--- src/rtl/xpmwrap_fifo_arb_pkg.sv ---
// Shared types and helpers for the xpmwrap FIFO arbiters: the FSM state
// encoding and a round-robin priority search used by the write and read sides.
package xpmwrap_fifo_arb_pkg;

  // Widest requester set the search supports; narrower users zero-pad.
  localparam int RR_MAX_REQ = 16;
  localparam int RR_IDX_W   = 4;

  typedef enum logic [0:0] {
    IDLE = 1'b0,
    LOCK = 1'b1
  } arb_state_e;

  typedef struct packed {
    logic                found;
    logic [RR_IDX_W-1:0] idx;
  } rr_pick_t;

  // First set bit of valid, scanning ptr, ptr+1, ... modulo n.
  // ptr must be < n; bits of valid at or above n are ignored.
  function automatic rr_pick_t rr_pick(input logic [RR_MAX_REQ-1:0] valid,
                                       input logic [RR_IDX_W-1:0]   ptr,
                                       input int                    n);
    rr_pick_t res;
    int       k;
    res = '0;
    for (int i = 0; i < RR_MAX_REQ; i++) begin
      k = int'(ptr) + i;
      if (k >= n) k = k - n;
      if (i < n && !res.found && valid[k[RR_IDX_W-1:0]]) begin
        res.found = 1'b1;
        res.idx   = k[RR_IDX_W-1:0];
      end
    end
    return res;
  endfunction

endpackage

--- src/rtl/xpmwrap_rr_arbiter.sv ---
// Combinational round-robin priority search over NUM_REQ requesters,
// starting at i_ptr. No state; the caller owns the pointer.
module xpmwrap_rr_arbiter
  import xpmwrap_fifo_arb_pkg::*;
#(
  parameter int NUM_REQ  = 4,
  parameter int ID_WIDTH = $clog2(NUM_REQ)
) (
  input  logic [NUM_REQ-1:0]  i_valid,
  input  logic [ID_WIDTH-1:0] i_ptr,
  output logic                o_found,
  output logic [ID_WIDTH-1:0] o_idx
);

  logic [RR_MAX_REQ-1:0] w_valid;
  logic [RR_IDX_W-1:0]   w_ptr;
  rr_pick_t              w_res;
  logic                  w_unused_idx;

  // Zero-pad the requester set and pointer to the helper's fixed width.
  always_comb begin
    w_valid                = '0;
    w_valid[NUM_REQ-1:0]   = i_valid;
    w_ptr                  = '0;
    w_ptr[ID_WIDTH-1:0]    = i_ptr;
  end

  assign w_res        = rr_pick(w_valid, w_ptr, NUM_REQ);
  assign o_found      = w_res.found;
  assign o_idx        = w_res.idx[ID_WIDTH-1:0];
  // Upper index bits are always zero for NUM_REQ < 16.
  assign w_unused_idx = ^w_res.idx;

endmodule

--- src/rtl/xpmwrap_fifo_wr_arb.sv ---
// Round-robin packet arbiter sharing one FIFO write port between NUM_REQ
// valid/ready/last streams. A grant is held until the granted requester's
// last beat, so packets never interleave. One idle cycle separates packets.
module xpmwrap_fifo_wr_arb
  import xpmwrap_fifo_arb_pkg::*;
#(
  parameter  int NUM_REQ    = 4,
  parameter  int DATA_WIDTH = 32,
  parameter  int CNT_WIDTH  = 16,
  localparam int ID_WIDTH   = $clog2(NUM_REQ)
) (
  input  logic                          wr_clk,
  input  logic                          rst,
  input  logic [NUM_REQ-1:0]            req_valid,
  input  logic [NUM_REQ-1:0]            req_last,
  input  logic [NUM_REQ*DATA_WIDTH-1:0] req_data,
  output logic [NUM_REQ-1:0]            req_ready,
  output logic [DATA_WIDTH-1:0]         fifo_din,
  output logic                          fifo_wr_en,
  input  logic                          fifo_full,
  input  logic                          fifo_wr_rst_busy,
  input  logic                          fifo_overflow,
  output logic                          grant_valid,
  output logic [ID_WIDTH-1:0]           grant_id,
  output logic [CNT_WIDTH-1:0]          pkt_count,
  output logic                          ovf_err
);

  arb_state_e                           r_state, w_state_nxt;
  logic [ID_WIDTH-1:0]                  r_rr_ptr;
  logic [ID_WIDTH-1:0]                  r_grant_id;
  logic                                 r_grant_valid;
  logic [CNT_WIDTH-1:0]                 r_pkt_count;
  logic                                 r_ovf_err;

  logic                                 w_found;
  logic [ID_WIDTH-1:0]                  w_pick;
  logic                                 w_can_write;
  logic                                 w_accept;
  logic                                 w_pkt_done;
  logic                                 w_start;
  logic [ID_WIDTH-1:0]                  w_ptr_nxt;
  logic [NUM_REQ-1:0][DATA_WIDTH-1:0]   w_data;

  xpmwrap_rr_arbiter #(
    .NUM_REQ  (NUM_REQ),
    .ID_WIDTH (ID_WIDTH)
  ) u_rr (
    .i_valid (req_valid),
    .i_ptr   (r_rr_ptr),
    .o_found (w_found),
    .o_idx   (w_pick)
  );

  assign w_data      = req_data;
  assign w_can_write = !fifo_full && !fifo_wr_rst_busy;
  assign w_accept    = (r_state == LOCK) && req_valid[r_grant_id] && w_can_write;
  assign w_pkt_done  = w_accept && req_last[r_grant_id];
  assign w_start     = (r_state == IDLE) && !fifo_wr_rst_busy && w_found;
  assign w_ptr_nxt   = (r_grant_id == ID_WIDTH'(NUM_REQ - 1)) ? '0
                                                              : r_grant_id + 1'b1;

  // Next state: arbitrate in IDLE, hold the grant in LOCK until the last beat.
  always_comb begin
    w_state_nxt = r_state;
    case (r_state)
      IDLE:    if (w_start)    w_state_nxt = LOCK;
      LOCK:    if (w_pkt_done) w_state_nxt = IDLE;
      default: w_state_nxt = IDLE;
    endcase
  end

  // Only the granted requester sees ready, and only when the FIFO can take a beat.
  always_comb begin
    req_ready = '0;
    if (r_state == LOCK) req_ready[r_grant_id] = w_can_write;
  end

  // Zero-latency write path; din follows the granted slice even when idle.
  assign fifo_wr_en  = w_accept;
  assign fifo_din    = w_data[r_grant_id];
  assign grant_valid = r_grant_valid;
  assign grant_id    = r_grant_id;
  assign pkt_count   = r_pkt_count;
  assign ovf_err     = r_ovf_err;

  // State register.
  always_ff @(posedge wr_clk or posedge rst) begin
    if (rst) r_state <= IDLE;
    else     r_state <= w_state_nxt;
  end

  // Grant, round-robin pointer and packet counter; pointer moves past the
  // winner only once its packet completes.
  always_ff @(posedge wr_clk or posedge rst) begin
    if (rst) begin
      r_rr_ptr      <= '0;
      r_grant_id    <= '0;
      r_grant_valid <= 1'b0;
      r_pkt_count   <= '0;
    end else begin
      if (w_start) begin
        r_grant_id    <= w_pick;
        r_grant_valid <= 1'b1;
      end
      if (w_pkt_done) begin
        r_grant_valid <= 1'b0;
        r_rr_ptr      <= w_ptr_nxt;
        r_pkt_count   <= r_pkt_count + 1'b1;
      end
    end
  end

  // Sticky overflow flag; only reset clears it.
  always_ff @(posedge wr_clk or posedge rst) begin
    if (rst) r_ovf_err <= 1'b0;
    else     r_ovf_err <= r_ovf_err | fifo_overflow;
  end

endmodule
--- config.mk ---
export PLATFORM = ihp-sg13g2
export DESIGN_NAME = xpmwrap_fifo_wr_arb
export DESIGN_NICKNAME = d
export VERILOG_FILES = /design/src/rtl/xpmwrap_fifo_arb_pkg.sv /design/src/rtl/xpmwrap_rr_arbiter.sv /design/src/rtl/xpmwrap_fifo_wr_arb.sv
export SDC_FILE = /design/constraint.sdc
export NUM_CORES = 1
export LEC_CHECK = 0
export BUFFER_PORTS_ARGS = -buffer_cell sg13g2_buf_4
export CAP_MARGIN = 20
export CORE_ASPECT_RATIO = 1.25
export CORE_MARGIN = 24
export CORE_UTILIZATION = 36
export DETAILED_ROUTE_END_ITERATION = 10
export GPL_TIMING_DRIVEN = 0
export PLACE_DENSITY_LB_ADDON = 0.08
export RECOVER_POWER = 50
export REMOVE_ABC_BUFFERS = 1
export SLEW_MARGIN = 10
export SYNTH_ARGS = -nofsm -noshare
export SYNTH_HDL_FRONTEND = slang
export SYNTH_SLANG_ARGS = --single-unit
--- constraint.sdc ---
create_clock -name wr_clk -period 1.12 [get_ports wr_clk]
set_input_delay 0 -clock wr_clk [delete_from_list [all_inputs] [get_ports wr_clk]]
set_output_delay 0 -clock wr_clk [all_outputs]
set_load 0.05 [all_outputs]
==> results of run 1 <==
[where the power goes]
group | internal, W | switching [W]
Sequential | 0.00132 | 0.000109
Clock | 0.000167 | 0.000174
Combinational | 0.00296 | 0.00257
Total | 0.00445 | 0.00285
[repair_timing]
item,4_1_cts,5_1_grt
setup buffers,19,15
gates resized for setup,51,25
pin swaps,16,8
endpoints found under the setup margin,56,42
hold endpoints to repair,1,0
hold buffers,1,0
[cell families (layout without fill, tap and decap cells)]
group | after synthesis | after routing
multiplexers | 35 | 35
XOR/XNOR | 17 | 17
buffers and inverters | 23 | 265
AO/OA/AOI/OAI | 11 | 11
AND/OR/NAND/NOR | 45 | 45
flip-flops | 23 | 23
[final timing paths]
kind | startpoint | cells past startpoint | slack (ns) | end
max | grant_id[0]$_DFFE_PP0P_ | 9 | -0.12 | pkt_count[12]$_DFFE_PP0P_
min | req_valid[3] | 3 | 0.04 | grant_id[1]$_DFFE_PP0P_
max reg2reg | grant_id[0]$_DFFE_PP0P_ | 9 | -0.12 | pkt_count[12]$_DFFE_PP0P_
min reg2reg | pkt_count[15]$_DFFE_PP0P_ | 1 | 0.27 | pkt_count[15]$_DFFE_PP0P_
max in group asynchronous | rst | 4 | 0.56 | pkt_count[13]$_DFFE_PP0P_
min in group asynchronous | rst | 3 | 0.25 | pkt_count[9]$_DFFE_PP0P_
[cell type report]
type                    instances  area share, %
clock inverters                 1         0.0766
clock buffers                   5           1.02
flip-flops and latches         23           16.0
multi-input cells             108           30.8
inverters                      12          0.920
repair buffers                247           51.2
[per-layer routing]
layer / up-vias / GRT usage [%] / part of all wire (%)
Metal5: - / 0 / 0
Metal4: 0 / 0.399 / 2.4
Metal2: 1026 / 21.7 / 50
Metal1: 1134 / - / -
Metal3: 44 / 15.8 / 48
[metrics by stage]
step | setup slack [ns] | cells | instance area, sq um | total power (W) | util [%]
5_1_grt | -0.185 | 396 | 7100 | 0.00756 | 77.7
4_1_cts | -0.0989 | 383 | 6830 | 0.00682 | 74.7
3_3_place_gp | -1.67 | 340 | 6140 | 0.00597 | 67.1
2_1_floorplan | -1.28 | 143 | 3280 | 0.00469 | -
6_report | -0.118 | 396 | 7100 | 0.00730 | 77.7
3_5_place_dp | -0.718 | 358 | 6270 | 0.00597 | 68.5
[critical path, cell delays in order, from the launching register on]
cell	delay [ns]
dfrbpq_2	0.20
buf_8	0.08
buf_16	0.07
mux4_1	0.22
buf_2	0.10
nand2_2	0.07
buf_4	0.10
buf_1	0.07
nor3_2	0.10
xor2_1	0.11
[registers in the layout (all words and copies together), names as in the netlist]
name	count
r_rr_ptr	2
pkt_count	16
grant_valid	1
r_state	1
grant_id	2
ovf_err	1
[placed cells by master, fill, tap and decap left out, drive strengths merged]
cell type and count:
dfrbpq 23, o21ai 5, nor2b 2, nand4 2
dlygate4sd3 1, and4 3, nor3 11, nand2 10
nor2 7, a21oi 4, inv 13, mux4 34
a221oi 1, dlygate4sd2 2, or2 1, nor4 4
nand2b 4, nand3 1, xor2 10, mux2 1
a21o 1, buf 249, xnor2 7
==> impl_metrics.py, run 1 <==
metrics = {
    "min_path": {
        "min_path_type": "in -> reg",
    },
    "die": {
        "die_h_microns": 156,
        "initial_utilization_pct": 37.0,
        "num_tap_cells": 0,
        "coreArea_sq_mm": 0.00914,
        "dieWidth_microns": 135,
        "die-area_sq_mm": 0.0211,
        "num_rows": 28,
        "io_pins": 198,
    },
    "worst_setup_path": {
        "worst_ep_arrival_time_ns": 1.31,
        "critPathLaunchType": "register",
        "crit_path_max_fanout": 5,
        "critPathRequiredTime_ns": 1.19,
        "crit_type": "reg -> reg",
        "endpoint_kind": "register",
    },
    "drt": {
        "route.detailed.drc": 0,
        "detail_route.wl_per_cell_microns": 39.7,
        "drtIter0Drc": 90,
        "totalWireLength_microns": 15700,
        "ant_nets": 0,
        "wl_metal3_microns": 7480,
        "wl_metal4_microns": 372,
        "drtPass1Iterations": 4,
        "vias": 2204,
        "drt-metal2-wl_microns": 7880,
        "routed_via_density": 5.57,
    },
    "sta": {
        "worst_slack_ns": -0.118,
        "setup_viol": 20,
        "worst_slew_pin_slew_ns": 0.355,
        "skew_ns": 0.00307,
        "relSlewSlack_pct": 85.8,
        "drv_fanout": 0,
        "slew_viol_final": 0,
        "hold_viol": 0,
        "fin_setup_tns_ns": -0.979,
        "rsz0062_at_grt": "yes",
        "whs_ns": 0.0358,
        "fin_crit_ns": 1.24,
        "final.period_utilization_pct": 111,
        "timing.fmax_mhz": 808,
    },
    "global_routing": {
        "grt_pass1_wl_microns": 20200,
        "antenna_found_initial": 0,
        "grt_max_degree": 9,
        "track_usage_pct": 9.32,
        "grt_pass1_vias": 2231,
        "grt-ovfl-total": 0,
    },
    "synth": {
        "synth_mux_area_share_pct": 38.8,
        "synth_top_area_share_pct": 38.2,
        "synth.area.top_cells": "mux4_1, dfrbpq_1, xor2_1",
        "yosys.area.top_type": "mux4_1",
        "ys_types": 25,
        "syn_avg_cell_area_sq_um": 22.0,
        "seq_area_frac_synth_pct": 33.3,
        "synth_comb_area_leader": "multiplexers",
        "synth_commonest_cells": "mux4_1, dfrbpq_1, inv_1",
        "ys_ff_latch": 23,
        "yosysMostFrequentCell": "mux4_1",
        "ys.flop_type": "dfrbpq_1",
        "postSynthCellCount": 154,
        "yosys.area_share.simple_pct": 12.3,
        "synth-xor-area-share_pct": 7.28,
        "synth_compound_area_share_pct": 3.21,
        "yosysWarningCount": 1,
        "syn_area_sq_mm": 0.00339,
    },
    "final_layout": {
        "n_fill_cell": 350,
        "multi_input_area_sq_mm": 0.00219,
        "regArea_sq_mm": 0.00113,
        "fin_nets": 538,
        "drive_gt1_share_pct": 61.9,
        "synthToLayoutAreaGrowth_pct": 110,
        "diodes": 0,
    },
    "placement": {
        "gp_congestion": 0.690,
        "io_buffers": 197,
        "hpwl_microns": 13700,
    },
    "status": {
        "violations": "setup timing",
        "run_status": "finished with violations",
    },
    "clock_tree": {
        "clkSlewWorstSetupHoldPaths_ns": 0.04,
        "cts_buffer_depth": 2,
        "htreeDepth": 2,
        "cts_tree": "done",
        "cts-root-buf": "buf_4",
        "clock_latency_ns": 0.19,
        "cts.sinks": 23,
        "cts_buffers": 5,
    },
    "power": {
        "p_leak_nw": 216,
        "p_per_area_mw_per_mm2": 1030,
        "peakVddDrop_mv": 11.3,
    },
    "flow_run": {
        "cap_violations": 0,
    },
}
Note: power is estimated with default switching activity, not from simulation.
==> run 2: changes to the inputs <==
CORE_MARGIN = unset   (was 24)
SLEW_MARGIN = unset   (was 10)
==> run 2 against run 1 <==
  * The flow still finishes with violations (setup timing)
  * Flip-flop and latch count stayed put
  * Routed wire length fell by 13%
  * Via count down 6.9%
  * Die area down 17%
  * Global-route usage rose by 0.90 points
  * First-iteration DRC count fell by 22%
  * Non-clock buffer count decreased by 10
  * Final area is 5.4% lower
  * Clock power up 1%
  * Total power is 8.8% lower
  * Utilization shrank 4.2 points
  * Count of clock-buffer cells in the layout unchanged
  * Critical path type unchanged
==> impl_metrics.py, run 2 (synthesis gave the netlist of run 1 again) <==
metrics = {
    "drt": {
        "route.detailed.drc": 0,
        "detail_route.wl_per_cell_microns": 35.5,
        "vias": 2052,
        "ant_nets": 0,
        "drtPass1Iterations": 4,
        "drtIter0Drc": 70,
        "routed_via_density": 5.32,
        "totalWireLength_microns": 13700,
    },
    "die": {
        "die_h_microns": 143,
        "num_rows": 28,
        "num_tap_cells": 0,
        "coreArea_sq_mm": 0.00914,
        "die-area_sq_mm": 0.0175,
        "initial_utilization_pct": 37.0,
        "io_pins": 198,
        "dieWidth_microns": 122,
    },
    "sta": {
        "slew_viol_final": 0,
        "skew_ns": 0.00298,
        "timing.fmax_mhz": 782,
        "worst_slew_pin_slew_ns": 0.314,
        "fin_crit_ns": 1.28,
        "final.period_utilization_pct": 114,
        "relSlewSlack_pct": 87.5,
        "drv_fanout": 0,
        "rsz0062_at_grt": "yes",
        "fin_setup_tns_ns": -1.71,
        "worst_slack_ns": -0.159,
        "setup_viol": 21,
        "hold_viol": 0,
    },
    "status": {
        "run_status": "finished with violations",
        "violations": "setup timing",
    },
    "placement": {
        "io_buffers": 197,
        "hpwl_microns": 12300,
        "gp_congestion": 0.517,
        "dp_cells": 360,
    },
    "final_layout": {
        "diodes": 0,
        "largest_reg_flops": 16,
        "multi_input_area_sq_mm": 0.00218,
        "n_fill_cell": 431,
        "regArea_sq_mm": 0.00113,
        "layout_commonest_cell": "buf_4",
        "drive_gt1_share_pct": 58.0,
        "fin_util_pct": 73.5,
        "fin_nets": 528,
        "final_cell_mix": "buf_4, mux4_1, buf_1",
        "synthToLayoutAreaGrowth_pct": 98.3,
        "instances_no_fill": 386,
    },
    "worst_setup_path": {
        "max_stage_delay_ns": 0.24,
        "r2r_slack_ns": -0.16,
        "critPathLaunchType": "register",
        "crit_chain": "buf_8 > buf_16 > mux4_1 > nand4_1 > buf_4 > buf_1 > nor3_2 > xor2_1",
        "endpoint_kind": "register",
        "crit_path_max_fanout": 8,
        "worst_ep_arrival_time_ns": 1.35,
        "crit_type": "reg -> reg",
        "critPathRequiredTime_ns": 1.19,
        "cp_slowest_cell": "mux4_1",
    },
    "global_routing": {
        "grt_pass1_wl_microns": 18900,
        "track_usage_pct": 10.2,
        "grt_max_degree": 9,
        "grt-ovfl-total": 0,
        "antenna_found_initial": 0,
        "grt_pass1_vias": 2203,
    },
    "clock_tree": {
        "cts_tree": "done",
        "cts_buffer_depth": 2,
        "cts-root-buf": "buf_4",
        "clkSlewWorstSetupHoldPaths_ns": 0.04,
        "clock_latency_ns": 0.19,
        "cts.sinks": 23,
        "cts_buffers": 5,
        "htreeDepth": 2,
    },
    "power": {
        "peakVddDrop_mv": 9.80,
        "p_per_area_mw_per_mm2": 992,
        "p_leak_nw": 218,
    },
    "flow_run": {
        "cap_violations": 0,
    },
    "min_path": {
        "min_path_type": "in -> reg",
    },
}
-- run 2: cell types whose count changed in the layout (fill, tap and decap cells not counted), moves of 2 or more --
cell,before,now
buf_8,15,7
buf_1,27,33
buf_16,5,1
buf_2,8,5
dfrbpq_1,19,21
dfrbpq_2,4,2
-- run 2: critical path: cells and delay by family, from the launching register on --
| kind | cells | cell delay [ns] |
|---|---|---|
| buffers and inverters | 4 | 0.37 |
| xor gates and xnor gates | 1 | 0.11 |
| and+or+nand+nor | 2 | 0.25 |
| muxes | 1 | 0.24 |
| DFF | 1 | 0.20 |
-- run 2: what timing repair did --
item / CTS / global route
resized for setup: 35 / 11
endpoints found under the setup margin: 55 / 28
setup buffers: 15 / 8
endpoints found under the hold margin: 1 / 0
pin swaps: 16 / 7
hold buffers: 1 / 0
-- run 2: final cells by class --
cell class | instances | area share (%)
clock inverters | 1 | 0.0810
inverters | 12 | 0.972
flip-flops and latches | 23 | 16.8
clock buffers | 5 | 1.08
repair buffers | 237 | 48.7
multi-input cells | 108 | 32.4
-- run 2: path summary, 6_finish.rpt --
path | start | to | cells after the start
max in group asynchronous | rst | grant_valid$_DFFE_PP0P_ | 4
min in group asynchronous | rst | pkt_count[9]$_DFFE_PP0P_ | 3
hold / removal | req_valid[3] | grant_id[1]$_DFFE_PP0P_ | 3
hold reg to reg | pkt_count[15]$_DFFE_PP0P_ | pkt_count[15]$_DFFE_PP0P_ | 1
setup reg to reg | grant_id[0]$_DFFE_PP0P_ | pkt_count[7]$_DFFE_PP0P_ | 8
setup / recovery | grant_id[0]$_DFFE_PP0P_ | pkt_count[7]$_DFFE_PP0P_ | 8
-- run 2: per-layer routing --
metal / vias up / track usage, % / routed length [microns]
Metal5: - / 0 / 0
Metal3: 16 / 16.4 / 6430
Metal4: 0 / 0.189 / 72
Metal2: 920 / 25.3 / 7210
Metal1: 1116 / - / -
-- run 2: report_power, final --
part	internal (W)	switching [W]	total, W
Clock	0.000167	0.000179	0.000346
Sequential	0.00132	0.000114	0.00143
Combinational	0.00250	0.00239	0.00489
-- run 2: per-stage QoR --
| stage | hold WS, ns | instance area [sq um] | total power [W] | worst slack, ns |
|---|---|---|---|---|
| 2_1_floorplan | 0.105 | 3280 | 0.00469 | -1.28 |
| 3_3_place_gp | 0.177 | 6140 | 0.00595 | -1.69 |
| 3_5_place_dp | 0.186 | 6280 | 0.00595 | -0.741 |
| 4_1_cts | 0.0219 | 6690 | 0.00662 | -0.109 |
| 5_1_grt | 0.0361 | 6720 | 0.00693 | -0.243 |
| 6_report | 0.0330 | 6720 | 0.00666 | -0.159 |
